**src/rtl/ram_port_arbiter_if.sv**
```systemverilog
// ----------------------------------------------------------------------------
// ram_port_arbiter_if
// Bundles every signal between the arbiter, its two requesters (A and B) and
// the single-port RAM it owns.
//   Requester side (per x in {a,b}):
//     req_x, wr_x, addr_x, wdata_x   request, write flag, address, write data
//     gnt_x                          high for exactly the grant cycle
//     rdata_x, rvalid_x              registered read data, one-cycle valid
//     cnt_x                          granted-transaction counter (wrapping)
//   RAM side:
//     ram_addr, ram_din, ram_we      driven only by the arbiter
//     ram_dout                       asynchronous RAM read data
//   Status:
//     busy                           high while a grant is in progress
// Modports: slave = arbiter, master = requesters plus RAM environment.
// ----------------------------------------------------------------------------
interface ram_port_arbiter_if #(
    parameter int DW = 8,
    parameter int m  = 2,
    parameter int CW = 8
);
    logic          req_a,    req_b;
    logic          wr_a,     wr_b;
    logic [m-1:0]  addr_a,   addr_b;
    logic [DW-1:0] wdata_a,  wdata_b;
    logic          gnt_a,    gnt_b;
    logic [DW-1:0] rdata_a,  rdata_b;
    logic          rvalid_a, rvalid_b;
    logic [CW-1:0] cnt_a,    cnt_b;
    logic [m-1:0]  ram_addr;
    logic [DW-1:0] ram_din;
    logic          ram_we;
    logic [DW-1:0] ram_dout;
    logic          busy;

    modport slave (
        input  req_a, req_b, wr_a, wr_b, addr_a, addr_b, wdata_a, wdata_b,
        input  ram_dout,
        output gnt_a, gnt_b, rdata_a, rdata_b, rvalid_a, rvalid_b,
        output cnt_a, cnt_b, ram_addr, ram_din, ram_we, busy
    );

    modport master (
        output req_a, req_b, wr_a, wr_b, addr_a, addr_b, wdata_a, wdata_b,
        output ram_dout,
        input  gnt_a, gnt_b, rdata_a, rdata_b, rvalid_a, rvalid_b,
        input  cnt_a, cnt_b, ram_addr, ram_din, ram_we, busy
    );
endinterface

```
**src/rtl/ram_port_arbiter.sv**
```systemverilog
// ----------------------------------------------------------------------------
// ram_port_arbiter
// Round-robin arbiter sharing one single-port RAM (synchronous write,
// asynchronous read) between requesters A and B. One access is granted per
// cycle; read data comes back registered one cycle after the grant.
// Ports:
//   clk   rising-edge clock
//   rst   asynchronous, active-high reset
//   bus   ram_port_arbiter_if.slave (requests, grants, RAM port, counters)
// ----------------------------------------------------------------------------
module ram_port_arbiter #(
    parameter int DW = 8,
    parameter int m  = 2,
    parameter int CW = 8
) (
    input  logic                    clk,
    input  logic                    rst,
    ram_port_arbiter_if.slave       bus
);

    typedef enum logic [1:0] {
        IDLE  = 2'd0,
        GNT_A = 2'd1,
        GNT_B = 2'd2
    } state_t;

    state_t        state_q, state_d;
    logic          last_q, last_d;        // 0: A served last, 1: B served last
    logic          elig_a, elig_b;
    logic [CW-1:0] cnt_a_q, cnt_a_d, cnt_b_q, cnt_b_d;
    logic [DW-1:0] rdata_a_q, rdata_a_d, rdata_b_q, rdata_b_d;
    logic          rvalid_a_q, rvalid_a_d, rvalid_b_q, rvalid_b_d;
    logic          rd_done_a, rd_done_b;

    logic          gnt_a, gnt_b, we_mux;
    logic [m-1:0]  addr_mux;
    logic [DW-1:0] din_mux;

    // ------------------------------------------------------------------
    // State register and datapath registers
    // ------------------------------------------------------------------
    // NOTE: sequential state uses non-blocking assignments so every register
    // samples the pre-edge values regardless of statement order.
    // NOTE: the read-data registers are reset along with the control state
    // because their reset value is observable on the ports.
    always_ff @(posedge clk or posedge rst) begin
        if (rst) begin
            state_q    <= IDLE;
            last_q     <= 1'b1;
            cnt_a_q    <= '0;
            cnt_b_q    <= '0;
            rdata_a_q  <= '0;
            rdata_b_q  <= '0;
            rvalid_a_q <= 1'b0;
            rvalid_b_q <= 1'b0;
        end else begin
            state_q    <= state_d;
            last_q     <= last_d;
            cnt_a_q    <= cnt_a_d;
            cnt_b_q    <= cnt_b_d;
            rdata_a_q  <= rdata_a_d;
            rdata_b_q  <= rdata_b_d;
            rvalid_a_q <= rvalid_a_d;
            rvalid_b_q <= rvalid_b_d;
        end
    end

    // ------------------------------------------------------------------
    // Next-state logic
    // A requester in its own grant cycle is masked, which is what lets the
    // other side in on the very next cycle.
    // ------------------------------------------------------------------
    // NOTE: every combinational output gets a default before any branch so
    // no path leaves it unassigned (which would infer a latch).
    always_comb begin
        elig_a  = bus.req_a && (state_q != GNT_A);
        elig_b  = bus.req_b && (state_q != GNT_B);
        state_d = IDLE;
        last_d  = last_q;
        if (elig_a && elig_b) begin
            state_d = last_q ? GNT_A : GNT_B;
        end else if (elig_a) begin
            state_d = GNT_A;
        end else if (elig_b) begin
            state_d = GNT_B;
        end
        if (state_d == GNT_A) begin
            last_d = 1'b0;
        end else if (state_d == GNT_B) begin
            last_d = 1'b1;
        end
    end

    // ------------------------------------------------------------------
    // Output decode, from the state only. Reset forces IDLE asynchronously,
    // so ram_we drops at once and an in-flight write never lands.
    // ------------------------------------------------------------------
    always_comb begin
        gnt_a    = 1'b0;
        gnt_b    = 1'b0;
        we_mux   = 1'b0;
        addr_mux = '0;
        din_mux  = '0;
        unique case (state_q)
            GNT_A: begin
                gnt_a    = 1'b1;
                we_mux   = bus.wr_a;
                addr_mux = bus.addr_a;
                din_mux  = bus.wdata_a;
            end
            GNT_B: begin
                gnt_b    = 1'b1;
                we_mux   = bus.wr_b;
                addr_mux = bus.addr_b;
                din_mux  = bus.wdata_b;
            end
            default: ;
        endcase
    end

    // ------------------------------------------------------------------
    // Counters and read return: captured at the edge that ends a grant.
    // ------------------------------------------------------------------
    always_comb begin
        rd_done_a  = (state_q == GNT_A) && !bus.wr_a;
        rd_done_b  = (state_q == GNT_B) && !bus.wr_b;
        cnt_a_d    = (state_q == GNT_A) ? cnt_a_q + CW'(1) : cnt_a_q;
        cnt_b_d    = (state_q == GNT_B) ? cnt_b_q + CW'(1) : cnt_b_q;
        rdata_a_d  = rd_done_a ? bus.ram_dout : rdata_a_q;
        rdata_b_d  = rd_done_b ? bus.ram_dout : rdata_b_q;
        rvalid_a_d = rd_done_a;
        rvalid_b_d = rd_done_b;
    end

    assign bus.gnt_a    = gnt_a;
    assign bus.gnt_b    = gnt_b;
    assign bus.ram_we   = we_mux;
    assign bus.ram_addr = addr_mux;
    assign bus.ram_din  = din_mux;
    assign bus.busy     = (state_q != IDLE);
    assign bus.rdata_a  = rdata_a_q;
    assign bus.rdata_b  = rdata_b_q;
    assign bus.rvalid_a = rvalid_a_q;
    assign bus.rvalid_b = rvalid_b_q;
    assign bus.cnt_a    = cnt_a_q;
    assign bus.cnt_b    = cnt_b_q;

endmodule

```
**src/flat_wrapper.sv**
```systemverilog
// flat-port wrapper written by rule: the top's interface ports become plain ports
module ram_port_arbiter_flat 
#(
    parameter int DW = 8,
    parameter int m  = 2,
    parameter int CW = 8
)
  (clk, rst, bus_req_a, bus_req_b, bus_wr_a, bus_wr_b, bus_addr_a, bus_addr_b, bus_wdata_a, bus_wdata_b, bus_ram_dout, bus_gnt_a, bus_gnt_b, bus_rdata_a, bus_rdata_b, bus_rvalid_a, bus_rvalid_b, bus_cnt_a, bus_cnt_b, bus_ram_addr, bus_ram_din, bus_ram_we, bus_busy);
  ram_port_arbiter_if #(.DW(DW), .m(m), .CW(CW)) bus_i ();
  input  logic clk;
  input  logic rst;
  input wire logic [$bits(bus_i.req_a)-1:0] bus_req_a;
  input wire logic [$bits(bus_i.req_b)-1:0] bus_req_b;
  input wire logic [$bits(bus_i.wr_a)-1:0] bus_wr_a;
  input wire logic [$bits(bus_i.wr_b)-1:0] bus_wr_b;
  input wire logic [$bits(bus_i.addr_a)-1:0] bus_addr_a;
  input wire logic [$bits(bus_i.addr_b)-1:0] bus_addr_b;
  input wire logic [$bits(bus_i.wdata_a)-1:0] bus_wdata_a;
  input wire logic [$bits(bus_i.wdata_b)-1:0] bus_wdata_b;
  input wire logic [$bits(bus_i.ram_dout)-1:0] bus_ram_dout;
  output wire logic [$bits(bus_i.gnt_a)-1:0] bus_gnt_a;
  output wire logic [$bits(bus_i.gnt_b)-1:0] bus_gnt_b;
  output wire logic [$bits(bus_i.rdata_a)-1:0] bus_rdata_a;
  output wire logic [$bits(bus_i.rdata_b)-1:0] bus_rdata_b;
  output wire logic [$bits(bus_i.rvalid_a)-1:0] bus_rvalid_a;
  output wire logic [$bits(bus_i.rvalid_b)-1:0] bus_rvalid_b;
  output wire logic [$bits(bus_i.cnt_a)-1:0] bus_cnt_a;
  output wire logic [$bits(bus_i.cnt_b)-1:0] bus_cnt_b;
  output wire logic [$bits(bus_i.ram_addr)-1:0] bus_ram_addr;
  output wire logic [$bits(bus_i.ram_din)-1:0] bus_ram_din;
  output wire logic [$bits(bus_i.ram_we)-1:0] bus_ram_we;
  output wire logic [$bits(bus_i.busy)-1:0] bus_busy;
  assign bus_i.req_a = bus_req_a;
  assign bus_i.req_b = bus_req_b;
  assign bus_i.wr_a = bus_wr_a;
  assign bus_i.wr_b = bus_wr_b;
  assign bus_i.addr_a = bus_addr_a;
  assign bus_i.addr_b = bus_addr_b;
  assign bus_i.wdata_a = bus_wdata_a;
  assign bus_i.wdata_b = bus_wdata_b;
  assign bus_i.ram_dout = bus_ram_dout;
  assign bus_gnt_a = bus_i.gnt_a;
  assign bus_gnt_b = bus_i.gnt_b;
  assign bus_rdata_a = bus_i.rdata_a;
  assign bus_rdata_b = bus_i.rdata_b;
  assign bus_rvalid_a = bus_i.rvalid_a;
  assign bus_rvalid_b = bus_i.rvalid_b;
  assign bus_cnt_a = bus_i.cnt_a;
  assign bus_cnt_b = bus_i.cnt_b;
  assign bus_ram_addr = bus_i.ram_addr;
  assign bus_ram_din = bus_i.ram_din;
  assign bus_ram_we = bus_i.ram_we;
  assign bus_busy = bus_i.busy;
  ram_port_arbiter #(.DW(DW), .m(m), .CW(CW)) u_core (.clk(clk), .rst(rst), .bus(bus_i));
endmodule
```
**config.mk**
```make
export PLATFORM = ihp-sg13g2
export DESIGN_NAME = ram_port_arbiter_flat
export DESIGN_NICKNAME = d
export VERILOG_FILES = /design/src/rtl/ram_port_arbiter_if.sv /design/src/rtl/ram_port_arbiter.sv /design/src/flat_wrapper.sv
export SDC_FILE = /design/constraint.sdc
export NUM_CORES = 1
export LEC_CHECK = 0
export BUFFER_PORTS_ARGS = -buffer_cell sg13g2_buf_2
export CAP_MARGIN = 30
export CORE_UTILIZATION = 51
export CTS_CLUSTER_DIAMETER = 200
export DETAILED_ROUTE_END_ITERATION = 16
export GPL_ROUTABILITY_DRIVEN = 0
export PLACE_DENSITY = 0.86
export SKIP_LAST_GASP = 1
export SYNTH_ARGS = -nofsm -noshare
export SYNTH_HDL_FRONTEND = slang
export SYNTH_SLANG_ARGS = --single-unit
```
**constraint.sdc**
```tcl
create_clock -name clk -period 1.8 [get_ports clk]
set_clock_uncertainty 0.2 [all_clocks]
set_input_delay 0.27 -clock clk [delete_from_list [all_inputs] [get_ports clk]]
set_output_delay 0.27 -clock clk [all_outputs]
set_load 0.01 [all_outputs]
```
==> flow_summary_export.csv, run 1 <==
group,metric,value,unit
status,status,"completed",
layout,finalNonFillerCells,238,
timing,drv_fanout,0,
synth,yosys_warnings,1,
min_path,hold_class,"in2reg",
timing,fin_hold_ws,19.67,ps
synth,synth-seq-cells,37,
pwr,total_power,2.783,mW
cts,cts_made_buffers,9,
floorplanning,core-area,0.005447,mm²
worst_setup_path,crit_top_cell,"inv_1",
worst_setup_path,critPathBufInv,4,
route,vias,1241,
floorplanning,initial_utilization,54.63,%
worst_setup_path,crit_path_max_fanout,8,
layout,finalInstanceArea,0.003879,mm²
grt,antenna_found_initial,0,
cts,htree_levels,3,
worst_setup_path,required,1330,ps
timing,hold_violations,0,
synth,syn_area,0.002976,mm²
timing,final.setup.tns,0,ps
timing,rsz0062_at_grt,"false",
grt,grt_pass1_wl,9.050,mm
grt,first_global_vias,1350,
layout,final_net_count,271,
worst_setup_path,path_delay_family,"buffers and inverters",
pwr,power.leakage,126.2,nW
cts,post_cts_resize_count,0,
layout,fillCellCount,241,
route,avgRoutedWirePerCell,25.29,µm
cts,cts_buffer_depth,2,
floorplanning,n_tap_cell,0,
worst_setup_path,slowest_stage,"buf_1",
timing,min_period,1637,ps
timing,max_slew_margin,90.79,%
route,ant_nets,0,
synth,synth_ff_type,"dfrbpq_1",
route,routed-wl-metal3,3.209,mm
cts,cts_root_buf,"buf_4",
floorplanning,placementRows,19,
layout,drive_gt1_share,41.18,%
floorplanning,dieArea,0.01241,mm²
timing,fmax,0.6109,GHz
route,vias_per_cell,5.214,
pwr,cellPowerDensity,717.4,mW/mm²
layout,final_util,71.22,%
place,dp_worst_setup_slack,418.9,ps
worst_setup_path,arrival,1170,ps
route,drt_pass1_iterations,4,
route,metal4RoutedLength,39,µm
cts,clock-sinks,37,
synth,ys_seq_area_share,60.92,%
timing,max_slew.worst_pin.slew,230.9,ps
worst_setup_path,critPathLaunchType,"flop",
route,drc,0,
synth,synth_nets,171,
grt,overflow,0,
floorplanning,io-pin-count,82,
floorplanning,die_x,111.4,µm
cts,insertion_delay,220,ps
place,dpl.cell_count,225,
timing,drv_slew,0,
place,hpwl,5.013,mm
timing,final-setup-viol-count,0,
place,io_buffers,81,
worst_setup_path,critPathMaxStageDelay,200,ps
grt,grt_max_degree,9,
grt,grt_util_all_layers,6.847,%
layout,diodes,0,
place,place_area,0.003716,mm²
layout,syn_to_final_growth,30.37,%
pwr,vdd_drop_max,2496,µV
route,drt-initial-drc-count,53,
route,drt-metal2-wl,2.771,mm
worst_setup_path,crit_path_end_kind,"output port",
worst_setup_path,worstPathCellList,"nand2b_1 > inv_1 > buf_1 > a22oi_1 > inv_1 > buf_2",
timing,fin_ws,162.9,ps
worst_setup_path,crit_type,"reg2out",
flow_run,drv_cap,0,
floorplanning,die_h,111.4,µm
synth,synthDistinctLibCells,25,
synth,syn_area_per_cell,21.72,µm²
cts,postCtsSetupRepairBufs,0,
route,wirelength,6.020,mm
timing,fin_crit_sh,90.95,%
cts,cts_tree,"done",
cts,clkTransAtPathRegs,40,ps
synth,synthCells,137,
==> worst paths after layout <==
| path | startpoint | end | slack [ps] | cells after the start |
|---|---|---|---|---|
| worst max-delay path | u_core.state_q[1]$_DFF_PP0_ | bus_ram_din[4] | 160 | 6 |
| worst min-delay path | bus_req_a | u_core.state_q[0]$_DFF_PP0_ | 20 | 2 |
| worst max register to register | u_core.state_q[0]$_DFF_PP0_ | u_core.bus.rdata_b[1]$_DFFE_PP0P_ | 560 | 4 |
| worst min register to register | u_core.bus.cnt_b[7]$_DFFE_PP0P_ | u_core.bus.cnt_b[7]$_DFFE_PP0P_ | 70 | 1 |
| max in group asynchronous | rst | u_core.bus.rdata_a[7]$_DFFE_PP0P_ | 810 | 4 |
| min in group asynchronous | rst | u_core.bus.rdata_b[1]$_DFFE_PP0P_ | 170 | 2 |
==> area by class of cell <==
cell class / instances / area, µm² / area share (%)
Clock inverter: 3 / 16.33 / 0.4210
Clock buffer: 9 / 130.6 / 3.368
Sequential cell: 37 / 1813 / 46.73
Inverter: 17 / 97.98 / 2.526
Multi-Input combinational cell: 78 / 979.8 / 25.26
Timing Repair Buffer: 94 / 841.9 / 21.70
==> power by group <==
group	internal, mW	switching (mW)	total, mW
Clock	0.188	0.177	0.365
Sequential	1.55	0.143	1.69
Combinational	0.388	0.342	0.729
==> synth_stat cells (2+ instances only) <==
library cell   n  area, µm²
a21oi_1        2      18.14
a22oi_1       11      119.3
and2_1         2      18.14
buf_4          2      29.03
buf_8          2      47.17
dfrbpq_1      37       1813
inv_1         16      87.09
mux2_1        16      290.3
nand2_1        8      58.06
nand3_1        4      36.29
nor2_1         3      21.77
nor2_2         2      21.77
nor2b_1        2      18.14
nor3_1         3      27.22
nor4_1         2      21.77
nor4_2         2      43.55
xnor2_1       11      159.7
xor2_1         5      72.58
==> metal layers <==
metal,track usage [%],part of all wire (%),vias to the layer above
Metal1,-,-,689
Metal2,15.32,46,541
Metal3,12.36,53,11
Metal4,0,0.65,0
Metal5,0,0,-
==> kinds of logic after synthesis <==
kind of cell | synth area share, %
and+or+nand+nor | 10.43
muxes | 9.757
DFF | 60.92
AOI/OAI and AO/OA | 4.926
xor gates and xnor gates | 7.806
buffers and inverters | 6.159
==> sequential cells by signal, summed over array words and instances (netlist names) <==
signal               flops
u_core.bus.rdata_a       8
u_core.bus.rvalid_a      1
u_core.bus.cnt_b         8
u_core.last_q            1
u_core.bus.rvalid_b      1
u_core.bus.cnt_a         8
u_core.state_q           2
u_core.bus.rdata_b       8
==> cells in the final DEF (no fill, tap or decap), types with 2 or more instances in the layout <==
master    instances
dfrbpq_1         37
nor2_2            2
nor4_2            2
buf_2            83
nand3_1           4
xnor2_1          11
a21oi_1           2
nor3_1            3
and2_1            2
inv_1            19
mux2_1           16
a22oi_1          11
buf_1            10
buf_4             9
nor2_1            3
nor4_1            2
nand2_1           8
nor2b_1           2
xor2_1            5
==> repair_timing <==
action | 4_1_cts | 5_1_grt
hold buffers | 0 | 1
endpoints found under the setup margin | 0 | 0
endpoints found under the hold margin | 0 | 1
Note: power is estimated with default switching activity, not from simulation.
==> run 2: changes to the inputs <==
==> constraint.sdc (replaced) <==
create_clock -name clk -period 1.8 [get_ports clk]
set_clock_uncertainty 0.2 [all_clocks]
set_input_delay 0.27 -clock clk [delete_from_list [all_inputs] [get_ports clk]]
set_output_delay 0.27 -clock clk [all_outputs]
set_load 0.02 [all_outputs]
==> flow_summary_export.csv, run 2 (synthesized netlist as in run 1, its figures left out) <==
group,metric,value,unit
floorplanning,core-area,0.005447,mm²
layout,finalInstanceArea,0.003894,mm²
worst_setup_path,rr_endpoint,"u_core.bus.rdata_a[2]$_DFFE_PP0P_",
floorplanning,io-pin-count,82,
worst_setup_path,crit_path_max_fanout,8,
layout,diodes,0,
route,metal4RoutedLength,78,µm
floorplanning,die_x,111.4,µm
route,vias_per_cell,5.356,
worst_setup_path,worstSetupStartpoint,"u_core.state_q[1]$_DFF_PP0_",
worst_setup_path,arrival,1230,ps
cts,post_cts_resize_count,0,
timing,drv_slew,0,
worst_setup_path,r2r-start,"u_core.state_q[1]$_DFF_PP0_",
layout,syn_to_final_growth,30.85,%
place,dpl.cell_count,225,
pwr,internal_power,2.127,mW
floorplanning,initial_utilization,54.63,%
timing,min_period,1700,ps
worst_setup_path,critPathLaunchType,"flop",
route,vias,1280,
layout,final_cell_mix,"buf_2 (82), dfrbpq_1 (37), inv_1 (19), mux2_1 (16)",
cts,cts_buffer_depth,2,
layout,drive_gt1_share,40.59,%
timing,final.setup.tns,0,ps
floorplanning,dieArea,0.01241,mm²
flow_run,drv_cap,0,
layout,layout.cells.most_common,"buf_2",
min_path,hold_class,"in2reg",
layout,final_util,71.49,%
place,place_area,0.003714,mm²
route,routed-wl-metal3,3.147,mm
layout,finalNonFillerCells,239,
place,dp_worst_setup_slack,387.1,ps
route,avgRoutedWirePerCell,25.33,µm
pwr,seqPwrFrac,57.8,%
grt,grt_pass1_wl,9.079,mm
timing,drv_fanout,0,
route,drc,0,
route,ant_nets,0,
cts,insertion_delay,220,ps
worst_setup_path,r2r_cells,4,
pwr,clockPowerShare,12.4,%
timing,hold_violations,0,
status,status,"completed",
place,hpwl,5.026,mm
cts,cts_root_buf,"buf_4",
pwr,vdd_drop_max,3830,µV
worst_setup_path,required,1330,ps
route,drt_pass1_iterations,4,
worst_setup_path,crit_path_end_kind,"output port",
layout,final_net_count,272,
pwr,power_frac_comb,29.7,%
timing,max_slew.worst_pin.slew,217.3,ps
cts,postCtsSetupRepairBufs,0,
route,highest_layer,"Metal4",
grt,grt_util_all_layers,6.964,%
route,wirelength,6.055,mm
timing,fmax,0.5884,GHz
cts,cts_made_buffers,9,
floorplanning,n_tap_cell,0,
place,io_buffers,81,
pwr,switching_power,0.7880,mW
worst_setup_path,crit_type,"reg2out",
cts,clock-sinks,37,
timing,rsz0062_at_grt,"false",
grt,grt_max_degree,9,
route,drt-initial-drc-count,50,
pwr,power.leakage,128.6,nW
grt,antenna_found_initial,0,
floorplanning,die_h,111.4,µm
cts,cts_tree,"done",
worst_setup_path,cp-endpoint,"bus_ram_din[4]",
timing,fin_ws,100.4,ps
cts,hold_buffers,1,
timing,fin_crit_sh,94.42,%
cts,clkTransAtPathRegs,40,ps
cts,htree_levels,3,
grt,overflow,0,
timing,final-setup-viol-count,0,
timing,max_slew_margin,91.33,%
floorplanning,placementRows,19,
pwr,cellPowerDensity,748.6,mW/mm²
worst_setup_path,rrSetupSlack,530,ps
route,drt-metal2-wl,2.829,mm
pwr,p_sw_share,27.03,%
grt,first_global_vias,1305,
[run 2: changes by cell type in the layout (fill, tap and decap cells not counted), sizes merged]
cell,delta
dlygate4sd3,+1
[run 2: metal layers]
layer,vias up,GRT usage (%)
Metal1,689,-
Metal5,-,0
Metal4,0,0
Metal3,22,12.48
Metal2,569,15.71
[run 2: final cells by class]
type / instances / area, µm²
Multi-Input combinational cell: 78 / 979.8
Sequential cell: 37 / 1813
Clock buffer: 9 / 130.6
Clock inverter: 3 / 16.33
Fill cell: 228 / 1553
Timing Repair Buffer: 95 / 856.4
Inverter: 17 / 97.98
[run 2: per-stage QoR]
stage | power [mW] | hold slack (ps)
2_1_floorplan | 2.197 | 71.74
3_3_place_gp | 2.552 | 65.24
3_5_place_dp | 2.574 | 68.94
4_1_cts | 2.938 | 12.06
5_1_grt | 3.052 | 32.16
6_report | 2.915 | 47.55
[run 2: power groups by stage]
stage          sequential [mW]  combinational [mW]  clock [mW]
2_1_floorplan             1.84               0.353           0
3_3_place_gp              1.70               0.852           0
3_5_place_dp              1.70               0.871           0
4_1_cts                   1.69               0.875       0.371
5_1_grt                   1.72               0.929       0.405
6_report                  1.69               0.866       0.362
[run 2: worst max-delay path, stage by stage, from the launching register on]
cell and delay (ps):
dfrbpq_1 190, nand2b_1 180, inv_1 170, buf_1 200
a22oi_1 110, inv_1 50, buf_2 100
[run 2: worst min-delay path by stage]
stage | start | endpoint | slack, ps | cells after the start
after floorplan | u_core.last_q$_DFFE_PP1P_ | u_core.last_q$_DFFE_PP1P_ | 70 | 2
after global placement | u_core.bus.cnt_a[7]$_DFFE_PP0P_ | u_core.bus.cnt_a[7]$_DFFE_PP0P_ | 70 | 1
after detailed placement | u_core.bus.cnt_b[7]$_DFFE_PP0P_ | u_core.bus.cnt_b[7]$_DFFE_PP0P_ | 70 | 1
after CTS | bus_req_a | u_core.state_q[0]$_DFF_PP0_ | 10 | 2
after global routing | bus_ram_dout[4] | u_core.bus.rdata_b[4]$_DFFE_PP0P_ | 30 | 2
final | bus_ram_dout[4] | u_core.bus.rdata_b[4]$_DFFE_PP0P_ | 50 | 2
==> run 3: changes to the inputs <==
--- a/config.mk
+++ b/config.mk
@@ -5,13 +5,14 @@
 export SDC_FILE = /design/constraint.sdc
 export NUM_CORES = 1
 export LEC_CHECK = 0
-export BUFFER_PORTS_ARGS = -buffer_cell sg13g2_buf_2
+export ABC_CLOCK_PERIOD_IN_PS = 1800
 export CAP_MARGIN = 30
-export CORE_UTILIZATION = 51
+export CORE_UTILIZATION = 52
 export CTS_CLUSTER_DIAMETER = 200
 export DETAILED_ROUTE_END_ITERATION = 16
+export DONT_BUFFER_PORTS = 1
 export GPL_ROUTABILITY_DRIVEN = 0
-export PLACE_DENSITY = 0.86
+export PLACE_DENSITY = 0.71
 export SKIP_LAST_GASP = 1
 export SYNTH_ARGS = -nofsm -noshare
 export SYNTH_HDL_FRONTEND = slang
==> flow_summary_export.csv, run 3 (synthesized netlist as in run 1, its figures left out) <==
group,metric,value,unit
place,dp_worst_setup_slack,456.5,ps
timing,rsz0062_at_grt,"false",
worst_setup_path,critPathLaunchType,"flop",
cts,cts_root_buf,"buf_4",
worst_setup_path,crit_type,"reg2out",
timing,drv_fanout,0,
route,drt-metal2-wl,2.925,mm
pwr,power_frac_comb,15.3,%
pwr,switching_power,0.7535,mW
worst_setup_path,slowest_stage,"dfrbpq_1",
layout,layout.cells.most_common,"dfrbpq_1",
layout,final_cell_mix,"dfrbpq_1 (37), inv_1 (19), mux2_1 (16)",
worst_setup_path,path_delay_family,"buffers and inverters",
layout,syn_to_final_growth,10.55,%
route,drt_pass1_iterations,4,
cts,postCtsSetupRepairBufs,0,
flow_run,drv_cap,0,
grt,first_global_vias,1142,
floorplanning,n_tap_cell,0,
pwr,vdd_drop_max,7671,µV
min_path,hold_class,"in2reg",
grt,grt_util_all_layers,6.772,%
layout,fillCellCount,247,
pwr,internal_power,1.941,mW
pwr,total_power,2.694,mW
floorplanning,dieArea,0.01224,mm²
cts,cts_tree,"done",
timing,max_slew.worst_pin.slew,238.1,ps
timing,drv_slew,0,
pwr,power.leakage,156.6,nW
timing,fin_hold_ws,21.45,ps
timing,fin_crit_sh,87.49,%
cts,clkTransAtPathRegs,40,ps
worst_setup_path,crit_path_max_fanout,8,
route,vias,1037,
cts,clock-sinks,37,
route,vias_per_cell,6.247,
timing,final-setup-viol-count,0,
route,metal4RoutedLength,13,µm
timing,fmax,0.6350,GHz
grt,antenna_found_initial,0,
worst_setup_path,crit_top_cell,"inv_1",
pwr,cellPowerDensity,819.1,mW/mm²
grt,grt_max_degree,9,
pwr,seqPwrFrac,70.8,%
floorplanning,io-pin-count,82,
layout,drive_gt1_share,9.639,%
timing,fin_ws,225.1,ps
route,drc,0,
worst_setup_path,critPathMaxStageDelay,190,ps
floorplanning,core-area,0.005412,mm²
route,avgRoutedWirePerCell,33.63,µm
place,hpwl,4.473,mm
route,routed-wl-metal3,2.643,mm
pwr,p_sw_share,27.97,%
cts,cts_made_buffers,9,
timing,hold_violations,0,
floorplanning,initial_utilization,54.98,%
floorplanning,die_x,110.6,µm
timing,min_period,1575,ps
layout,finalNonFillerCells,166,
route,ant_nets,0,
status,status,"completed",
grt,overflow,0,
worst_setup_path,required,1330,ps
layout,diodes,0,
worst_setup_path,critPathBufInv,3,
min_path,worst_hold_path.num_cells,2,
place,dpl.cell_count,144,
floorplanning,die_h,110.6,µm
place,io_buffers,0,
timing,max_slew_margin,90.50,%
worst_setup_path,r2r_cells,3,
pwr,clockPowerShare,13.9,%
worst_setup_path,crit_path_end_kind,"output port",
layout,final_net_count,199,
floorplanning,placementRows,19,
timing,final.setup.tns,0,ps
grt,grt_pass1_wl,8.704,mm
route,drt-initial-drc-count,59,
cts,insertion_delay,220,ps
worst_setup_path,cp.depth,5,
cts,htree_levels,3,
worst_setup_path,worstPathCellList,"nand2b_1 > inv_1 > buf_1 > a22oi_1 > inv_1",
route,wirelength,5.582,mm
cts,cts_buffer_depth,2,
cts,hold_buffers,10,
cts,post_cts_resize_count,0,
worst_setup_path,arrival,1100,ps
==> run 3: cell types whose count changed in the layout (fill, tap and decap cells not counted) <==
| cell | before | now |
|---|---|---|
| buf_2 | 82 | 1 |
| dlygate4sd3_1 | 2 | 10 |
==> run 3: worst paths after layout <==
path	startpoint	to	slack, ps
max	u_core.state_q[1]$_DFF_PP0_	bus_ram_din[4]	230
min	bus_wr_a	u_core.bus.rdata_a[3]$_DFFE_PP0P_	20
max reg2reg	u_core.bus.cnt_a[0]$_DFFE_PP0P_	u_core.bus.cnt_a[7]$_DFFE_PP0P_	580
min reg2reg	u_core.last_q$_DFFE_PP1P_	u_core.last_q$_DFFE_PP1P_	110
max in group asynchronous	rst	u_core.bus.rdata_a[2]$_DFFE_PP0P_	800
min in group asynchronous	rst	u_core.bus.rdata_a[6]$_DFFE_PP0P_	130
==> run 3: per-stage QoR <==
stage,util [%],cell area [µm²]
finish,60.78,3290
detailed placement,55.05,2979
CTS,60.78,3290
floorplan,-,2976
global route,60.78,3290
global placement,55.05,2979
==> run 3: layout make-up <==
| class | instances | area [µm²] | share of cell area [%] |
|---|---|---|---|
| Clock inverter | 3 | 16.33 | 0.4964 |
| Multi-Input combinational cell | 78 | 979.8 | 29.78 |
| Timing Repair Buffer | 22 | 252.2 | 7.667 |
| Sequential cell | 37 | 1813 | 55.10 |
| Clock buffer | 9 | 130.6 | 3.971 |
| Inverter | 17 | 97.98 | 2.978 |
==> run 3: routing by layer <==
metal | vias up | share of wire (%) | global-route usage, %
Metal4 | 0 | 0.23 | 0
Metal3 | 6 | 47 | 10.97
Metal5 | - | 0 | 0
Metal1 | 546 | - | -
Metal2 | 485 | 52 | 16.84
==> run 3: power by group through the flow <==
stage	sequential [mW]	combinational [mW]	clock, mW
floorplan	1.84	0.353	0
global placement	1.92	0.382	0
detailed placement	1.93	0.396	0
CTS	1.92	0.413	0.380
global route	1.95	0.459	0.419
finish	1.91	0.412	0.375
